## src/rtl/svreal_mac_pipe.sv

```systemverilog
// svreal_mac_pipe
// ---------------------------------------------------------------------------
// Pipelined fixed-point multiply-accumulate for "svreal" style signed values.
// Every accepted beat contributes a_value*b_value to a running accumulator.
// The accumulation closes either on a beat flagged in_last or when max_count
// terms have been summed, and the finished sum is presented on out_*.
//
// Real-number interpretation:
//   a real   = a_value   * 2^a_exponent
//   b real   = b_value   * 2^b_exponent
//   out real = out_value * 2^acc_exponent
//
// Pipeline: stage 1 registers the full-width product, stage 2 aligns it to
// the accumulator exponent, adds it and, on close, loads the output registers.
// A stalled output (out_valid && !out_ready) freezes the whole pipe.
//
// Ports:
//   clk, rst            - rising-edge clock, synchronous active-high reset
//   in_valid/in_ready   - input handshake; in_ready is combinational
//   a_value, b_value    - signed fixed-point operands
//   in_last             - beat is the final term of this accumulation
//   out_valid/out_ready - output handshake
//   out_value           - signed accumulated sum at acc_exponent
//   out_count           - number of terms in the result
//   out_sat             - saturation/wrap happened during this accumulation
//   out_overrun         - accumulation closed by max_count, not by in_last
// ---------------------------------------------------------------------------
module svreal_mac_pipe #(
    parameter int a_width      = 16,
    parameter int a_exponent   = -8,
    parameter int b_width      = 16,
    parameter int b_exponent   = -8,
    parameter int acc_width    = 32,
    parameter int acc_exponent = -16,
    parameter int sat_en       = 1,
    parameter int max_count    = 16
) (
    input  logic                               clk,
    input  logic                               rst,
    input  logic                               in_valid,
    output logic                               in_ready,
    input  logic signed [a_width-1:0]          a_value,
    input  logic signed [b_width-1:0]          b_value,
    input  logic                               in_last,
    output logic                               out_valid,
    input  logic                               out_ready,
    output logic signed [acc_width-1:0]        out_value,
    output logic [$clog2(max_count+1)-1:0]     out_count,
    output logic                               out_sat,
    output logic                               out_overrun
);

    localparam int prod_width   = a_width + b_width;
    localparam int lshift       = a_exponent + b_exponent - acc_exponent;
    localparam int lshift_left  = (lshift > 0) ? lshift : 0;
    localparam int lshift_right = (lshift < 0) ? -lshift : 0;
    // Wide enough to hold the left-shifted product and any accumulator value,
    // so the fit check below never loses information.
    localparam int ext_width    = prod_width + lshift_left + acc_width;
    localparam int cnt_width    = $clog2(max_count + 1);

    localparam logic signed [acc_width-1:0] acc_max = {1'b0, {(acc_width-1){1'b1}}};
    localparam logic signed [acc_width-1:0] acc_min = {1'b1, {(acc_width-1){1'b0}}};
    localparam logic [cnt_width-1:0]        max_cnt = cnt_width'(max_count);

    logic                          advance;
    logic signed [prod_width-1:0]  product;

    logic                          s1_valid;
    logic                          s1_last;
    logic signed [prod_width-1:0]  s1_prod;

    logic signed [acc_width-1:0]   acc;
    logic [cnt_width-1:0]          count;
    logic                          sat;

    logic signed [ext_width-1:0]   aligned_wide;
    logic                          align_fits;
    logic signed [acc_width-1:0]   aligned;
    logic [acc_width:0]            sum_wide;
    logic                          sum_ovf;
    logic signed [acc_width-1:0]   acc_next;
    logic [cnt_width-1:0]          count_next;
    logic                          sat_next;
    logic                          hit_max;
    logic                          close;

    // The whole pipe moves together: it only stalls when a finished result is
    // waiting and nobody is taking it. Input acceptance follows directly.
    always_comb begin
        advance  = !(out_valid && !out_ready);
        in_ready = advance;
        product  = prod_width'(a_value) * prod_width'(b_value);
    end

    // Stage-2 datapath. The product is first shifted onto the accumulator's
    // binary point (an arithmetic right shift gives floor rounding), then
    // range-checked against acc_width before being added. The add is done one
    // bit wider so overflow is visible as a disagreement of the two top bits.
    // Either overflow marks the accumulation as saturated (or wrapped).
    always_comb begin
        aligned_wide = (ext_width'(s1_prod) <<< lshift_left) >>> lshift_right;
        align_fits   = (aligned_wide == ext_width'(signed'(aligned_wide[acc_width-1:0])));

        aligned = aligned_wide[acc_width-1:0];
        if (!align_fits && (sat_en != 0)) begin
            aligned = aligned_wide[ext_width-1] ? acc_min : acc_max;
        end

        sum_wide = {acc[acc_width-1], acc} + {aligned[acc_width-1], aligned};
        sum_ovf  = (sum_wide[acc_width] != sum_wide[acc_width-1]);

        acc_next = sum_wide[acc_width-1:0];
        if (sum_ovf && (sat_en != 0)) begin
            acc_next = sum_wide[acc_width] ? acc_min : acc_max;
        end

        sat_next   = sat || !align_fits || sum_ovf;
        count_next = count + cnt_width'(1);
        hit_max    = (count_next == max_cnt);
        close      = s1_valid && (s1_last || hit_max);
    end

    // All state registers. Reset wins over everything and throws away any
    // partial sum or pending result. When the pipe advances, stage 1 captures
    // the new beat (or goes empty), stage 2 folds the stage-1 term into the
    // accumulator, and a closing term hands the final values to the outputs
    // while restarting the accumulator from zero on the same edge. out_valid
    // follows close on every advance, which both consumes the old result and
    // presents a new one when they coincide.
    always_ff @(posedge clk) begin
        if (rst) begin
            s1_valid    <= 1'b0;
            s1_last     <= 1'b0;
            s1_prod     <= '0;
            acc         <= '0;
            count       <= '0;
            sat         <= 1'b0;
            out_valid   <= 1'b0;
            out_value   <= '0;
            out_count   <= '0;
            out_sat     <= 1'b0;
            out_overrun <= 1'b0;
        end else if (advance) begin
            s1_valid <= in_valid;
            if (in_valid) begin
                s1_prod <= product;
                s1_last <= in_last;
            end

            if (s1_valid) begin
                if (close) begin
                    out_value   <= acc_next;
                    out_count   <= count_next;
                    out_sat     <= sat_next;
                    out_overrun <= hit_max && !s1_last;
                    acc         <= '0;
                    count       <= '0;
                    sat         <= 1'b0;
                end else begin
                    acc   <= acc_next;
                    count <= count_next;
                    sat   <= sat_next;
                end
            end

            out_valid <= close;
        end
    end

endmodule
```

## config.mk

```make
export PLATFORM = asap7
export DESIGN_NAME = svreal_mac_pipe
export DESIGN_NICKNAME = d
export VERILOG_FILES = /design/src/rtl/svreal_mac_pipe.sv
export SDC_FILE = /design/constraint.sdc
export NUM_CORES = 1
export LEC_CHECK = 0
export BUFFER_PORTS_ARGS = -buffer_cell BUFx2_ASAP7_75t_R
export CORE_ASPECT_RATIO = 1.4
export CORE_MARGIN = 1
export CORE_UTILIZATION = 64
export CORNER = TC
export DETAILED_ROUTE_END_ITERATION = 10
export PLACE_DENSITY_LB_ADDON = 0.3
export SYNTH_ARGS = -nofsm -noshare
export SYNTH_HDL_FRONTEND = slang
export SYNTH_SLANG_ARGS = --single-unit
```

## constraint.sdc

```tcl
# times in ps, capacitances in fF
create_clock -name clk -period 1240 [get_ports clk]
set_input_delay 248 -clock clk [delete_from_list [all_inputs] [get_ports clk]]
set_output_delay 248 -clock clk [all_outputs]
set_load 3 [all_outputs]
```

==> results of run 1 <==
-- layout by cell type (no fill, tap or decap), types with 6 or more instances in the layout --
| cell type | n |
|---|---|
| AND2x2 | 276 |
| AND3x1 | 30 |
| AND4x1 | 10 |
| AO21x1 | 92 |
| AO221x1 | 7 |
| AOI21x1 | 33 |
| BUFx2 | 77 |
| BUFx3 | 10 |
| BUFx8 | 9 |
| DFFHQNx1 | 112 |
| FAx1 | 237 |
| INVx1 | 450 |
| MAJx2 | 70 |
| NAND2x1 | 78 |
| NOR2x1 | 68 |
| OA211x2 | 62 |
| OA21x2 | 39 |
| OA222x2 | 6 |
| OAI21x1 | 35 |
| OAI22x1 | 6 |
| OR2x2 | 42 |
| OR3x1 | 16 |
| OR4x1 | 7 |
| XNOR2x1 | 8 |
| XNOR2x2 | 101 |
| XOR2x2 | 89 |
-- final cells by class --
cell class                      instances  area, sq um  area share
Clock buffer                           12        2.654     0.01110
Clock inverter                          4       0.6415    0.002683
Inverter                              453        19.87     0.08312
Multi-Input combinational cell       1349        171.9      0.7191
Sequential cell                       112        32.66      0.1366
Tap cell                              166        4.841     0.02025
Timing Repair Buffer                   87        6.488     0.02714
-- sequential cells by signal, indices dropped and copies added, names as in the netlist --
signal / count
s1_valid: 1
s1_last: 1
sat: 1
out_count: 5
s1_prod: 32
out_overrun: 1
acc: 32
count: 5
out_value: 32
out_valid: 1
out_sat: 1
-- final timing paths --
| check | end | slack (ps) | cells past startpoint | start |
|---|---|---|---|---|
| setup / recovery | s1_prod[30] | 167 | 24 | b_value[1] |
| hold / removal | out_count[3] | 58 | 1 | out_count[3] |
| setup reg to reg | acc[9] | 535 | 17 | s1_prod[0] |
| hold reg to reg | out_count[3] | 58 | 1 | out_count[3] |
-- worst max-delay path: cells and delay by family --
family,cells,cell delay [ps]
AOI/OAI and AO/OA,4,85
xor gates and xnor gates,3,92
adders and majority gates,10,486
buffers and inverters,5,142
and+or+nand+nor,2,58
-- stage by stage --
stage	utilization	cell area [sq um]	hold WS (ps)	instances	setup WS, ps
2_1_floorplan	-	231.6	56.01	2010	140.7
3_3_place_gp	0.6560	235.8	58.47	2167	115.7
3_5_place_dp	0.6560	235.8	58.41	2167	101.8
4_1_cts	0.6652	239.1	58.78	2183	168.9
5_1_grt	0.6652	239.1	62.17	2183	125.4
6_report	0.6652	239.1	58.20	2183	167.3
-- layer usage --
metal	part of all wire	track usage
M7	0	0
M6	0	0
M5	0.018	0.01906
M4	0.079	0.01205
M3	0.57	0.2697
M2	0.33	0.2488
-- cell families after synthesis --
| kind of cell | synth area share |
|---|---|
| xor gates and xnor gates | 0.1376 |
| and+or+nand+nor | 0.2055 |
| adders and majority gates | 0.2492 |
| AOI/OAI and AO/OA | 0.1501 |
| DFF | 0.1410 |
| buffers and inverters | 0.1165 |
==> results.md, run 1 <==
* Status: finished clean
* Wire per inst at approximately 1.8 um
* Worst-Margin Slew at 227.5 ps
* Clock Sinks at 112
* Hold/Removal Path Class: reg -> reg
* CP required at between 1000 and 1500 ps
* Largest stage delay, worst path at 116 ps
* Fin. max-slew vios at 0
* # IOs at 78
* Ys Warns at 1
* Synth Area per Inst at 0.1152 sq um
* Cell with the most instances after synthesis: INVx1
* WL M3 at 2297 um
* Setup_tns at 0 ps
* RSZ-0062 raised after global routing: false
* Row count at 83
* Critical path cell sequence: BUFx2 > XNOR2x2 > XNOR2x2 > AND2x2 > AO21x1 > AO21x1 > NAND2x1 > INVx1 > FAx1 > INVx1 > FAx1 > INVx1 > FAx1 > INVx1 > FAx1 > MAJx2 > MAJx2 > MAJx2 > MAJx2 > MAJx2 > MAJx2 > OA21x2 > XNOR2x1 > AOI21x1
* Sequential element share of the synthesized area at 0.1410
* Post-CTS setup buffer count at 0
* Post-CTS sizing at 0
* Vias in the first global route at between 10,000 and 15,000
* Largest net degree at the start of global routing at 74
* Routed Antenna Nets at 0
* Die Height at roughly 25 um
* Setup CP Type: in -> reg
* Root Buffer: BUFx8
* Slew headroom at 0.2892
* Core area at 359.4 sq um
* First-pass GRT wire length at 6842 um
* Crit share post-route at 0.8651
* CTS tree: built
* Hold Buf Count CTS at 0
* H-tree depth at 3
* Max Fclk at about 930 MHz
* Final number of setup-violating endpoints at 0
* Tmin final at 1073 ps
* Layout cell share with drive strength beyond 1 at 0.3991
* Total GRT Usage at 0.1146
* NumNets Final at roughly 2,300
* Main synth FF type: DFFHQNx1
* Final Hold Fails at 0
* Ys async rst share at 0
* Initial Util at 0.6443
* DR iter-0 viols at 412
* Max clock buf depth at 2
* Critical Path Fanout Max at 11
* Die area at about 440 sq um
* Post-synthesis cell count at 2,010
* Max-cap violation count at 0
* Slowest-stage cell, CP: FAx1
* TritonCTS Buffers at 9
* Detailed-route via count at 15,100
* DRT Pass-1 Iters at 5
* CP dominant cell by count: MAJx2
* M4 wire len at 316 um
* Fill cells at 1,914
* Routability Congestion at between 0.5 and 0.6
* Synthesized net count at 2,284
* # port buffers at 77
* Die X at 18.08 um
* DRT Wirelength at 4017 um
* Critical path endpoint category: flip-flop
* Grt total ovfl at 0
* Worst-path clk slew at 21 ps
* Area Growth Syn to Fin at 3.243%
* Crit path DAT at 1116 ps
* Placed wire-length estimate at 3384 um
* Yosys cell types at between 40 and 50
* Post-route DRC at 0
* Clock Skew at 4.847 ps
* Startpoint types: input pin
* Wl on M2 at 1333 um
* ANT cells at 0
* Avg Vias per Cell at between 6 and 7
* Synthesized cell area at ~230 sq um
* Synth cell count leaders: INVx1 (451), AND2x2 (276), FAx1 (237)
* Synthesized flop and latch total at 112
* Yosys top cell by area: FAx1
* Worst skew pair latency at 59 ps
* Post-synth top area share at 0.2089
* Ranking of synthesized cells by area: FAx1 (21%), DFFHQNx1 (14%), AND2x2 (10%), INVx1 (8.5%), XNOR2x2 (7.0%)
Power of run 1 is not shown: default switching activity piles up to over one toggle a cycle in this logic, so the estimate is an artifact.
==> run 2, diff against run 1 <==
==> constraint.sdc (replaced) <==
# times in ps, capacitances in fF
create_clock -name clk -period 1090 [get_ports clk]
set_input_delay 218 -clock clk [delete_from_list [all_inputs] [get_ports clk]]
set_output_delay 218 -clock clk [all_outputs]
set_load 3 [all_outputs]
==> results.md, run 2 (synthesis gave the netlist of run 1 again) <==
* Most common cell after layout, fill and taps aside: INVx1
* Max-cap violation count at 0
* RSZ-0062 raised after global routing: false
* Worst Hold Launch: out_sat
* DRT Pass-1 Iters at 4
* Post-CTS setup buffer count at 0
* Detailed-route via count at ~15,000
* Post-route DRC at 0
* Hold Buf Count CTS at 0
* Status: finished clean
* DR iter-0 viols at 345
* Final number of setup-violating endpoints at 0
* Clock Sinks at 112
* DRT Wirelength at between 4000 and 5000 um
* WHS Endpoint: out_sat
* CP required at 1139 ps
* Tmin final at about 1000 ps
* Layout cell share with drive strength beyond 1 at 0.4024
* H-tree depth at 3
* Worst-path clk slew at about 20 ps
* R2r worst-path depth at 17
* Critical path endpoint category: flip-flop
* Total GRT Usage at 0.1155
* Grt total ovfl at 0
* Routability Congestion at 0.5907
* NumNets Final at roughly 2,300
* Startpoint types: input pin
* TritonCTS Buffers at 9
* Worst-Margin Slew at ~240 ps
* Routed Antenna Nets at 0
* Root Buffer: BUFx8
* Core area at roughly 360 sq um
* Vias in the first global route at approximately 15,000
* CTS tree: built
* Avg Vias per Cell at around 7
* Largest net degree at the start of global routing at 74
* Fin Hold WS at 58.70 ps
* Hold/Removal Path Class: reg -> reg
* Setup_tns at 0 ps
* Max clock buf depth at 2
* Die area at 443.0 sq um
* Commonest non-fill, non-tap cells in the layout: INVx1 (450), AND2x2 (276), FAx1 (237), DFFHQNx1 (112), XNOR2x2 (101)
* Worst r2r dst: acc[1]
* Final Hold Fails at 0
* Row count at 83
* Largest regs: acc: 32 flops, out_value: 32 flops, s1_prod: 32 flops
* First-pass GRT wire length at between 6000 and 7000 um
* Worst skew pair latency at slightly below 60 ps
* Setup CP Type: in -> reg
* Crit path DAT at 1095 ps
* Wire per inst at 1.844 um
* Post-CTS sizing at 0
* Slew headroom at 0.2589
* Placed wire-length estimate at between 3000 and 4000 um
* Die Height at 24.51 um
* Clock Skew at 4.616 ps
* Hold Crit Depth at 1
* Area Growth Syn to Fin at 3.507%
* Critical Path Fanout Max at 22
* # IOs at slightly below 80
* Initial Util at 0.6443
* Die X at 18.08 um
* # port buffers at a little under 80
* Reg2Reg Launch Point: s1_prod[0]
* Crit share post-route at 0.9601
* Max Fclk at 955.6 MHz
* ANT cells at 0
* R2R Setup Slk at 390 ps
* Fin. max-slew vios at 0
run 2: changes by cell type in the layout (fill, tap and decap cells not counted), sizes merged:
cell	delta
BUF	+10
CKINVDC	-1
INV	+2
run 2: worst max path at each step:
stage | start | to | slack, ps
after CTS | b_value[6] | s1_prod[27] | 49
after global routing | b_value[6] | s1_prod[25] | 2
after global placement | b_value[1] | s1_prod[30] | -3
final | b_value[6] | s1_prod[27] | 44
after floorplan | b_value[1] | s1_prod[30] | 21
after detailed placement | b_value[6] | s1_prod[29] | -14
run 2: critical path: stages:
cell     delay [ps]
BUFx2            43
AND2x2           38
FAx1             40
INVx1            20
FAx1            133
NOR2x1           48
FAx1             79
XOR2x2           50
FAx1            102
OA211x2          58
AO32x1           37
OA21x2           31
OA211x2          36
OA211x2          38
OA21x2           33
OA31x2           28
XNOR2x1          20
OA211x2          31
run 2: per-layer routing:
| metal | part of all wire | routed length (um) | global-route usage | vias to the layer above |
|---|---|---|---|---|
| M1 | - | - | - | 5631 |
| M2 | 0.32 | 1310 | 0.2423 | 8681 |
| M3 | 0.58 | 2346 | 0.2788 | 771 |
| M4 | 0.080 | 322 | 0.01427 | 52 |
| M5 | 0.016 | 65 | 0.01660 | 0 |
| M6 | 0 | 0 | 0 | 0 |
| M7 | 0 | 0 | 0 | - |
run 2: cell type report:
| type | count | area (sq um) |
|---|---|---|
| Clock buffer | 11 | 2.449 |
| Clock inverter | 5 | 0.4957 |
| Fill cell | 1942 | 119.7 |
| Inverter | 453 | 19.87 |
| Multi-Input combinational cell | 1349 | 171.9 |
| Sequential cell | 112 | 32.66 |
| Tap cell | 166 | 4.841 |
| Timing Repair Buffer | 98 | 7.450 |
run 2: metrics by stage:
stage	instances	utilization	worst slack (ps)	cell area (sq um)
2_1_floorplan	2010	-	20.66	231.6
3_3_place_gp	2178	0.6587	-3.236	236.8
3_5_place_dp	2178	0.6587	-14.48	236.8
4_1_cts	2194	0.6669	49.50	239.7
5_1_grt	2194	0.6669	1.927	239.7
6_report	2194	0.6669	43.55	239.7
Power of run 2 is left out for the same reason.
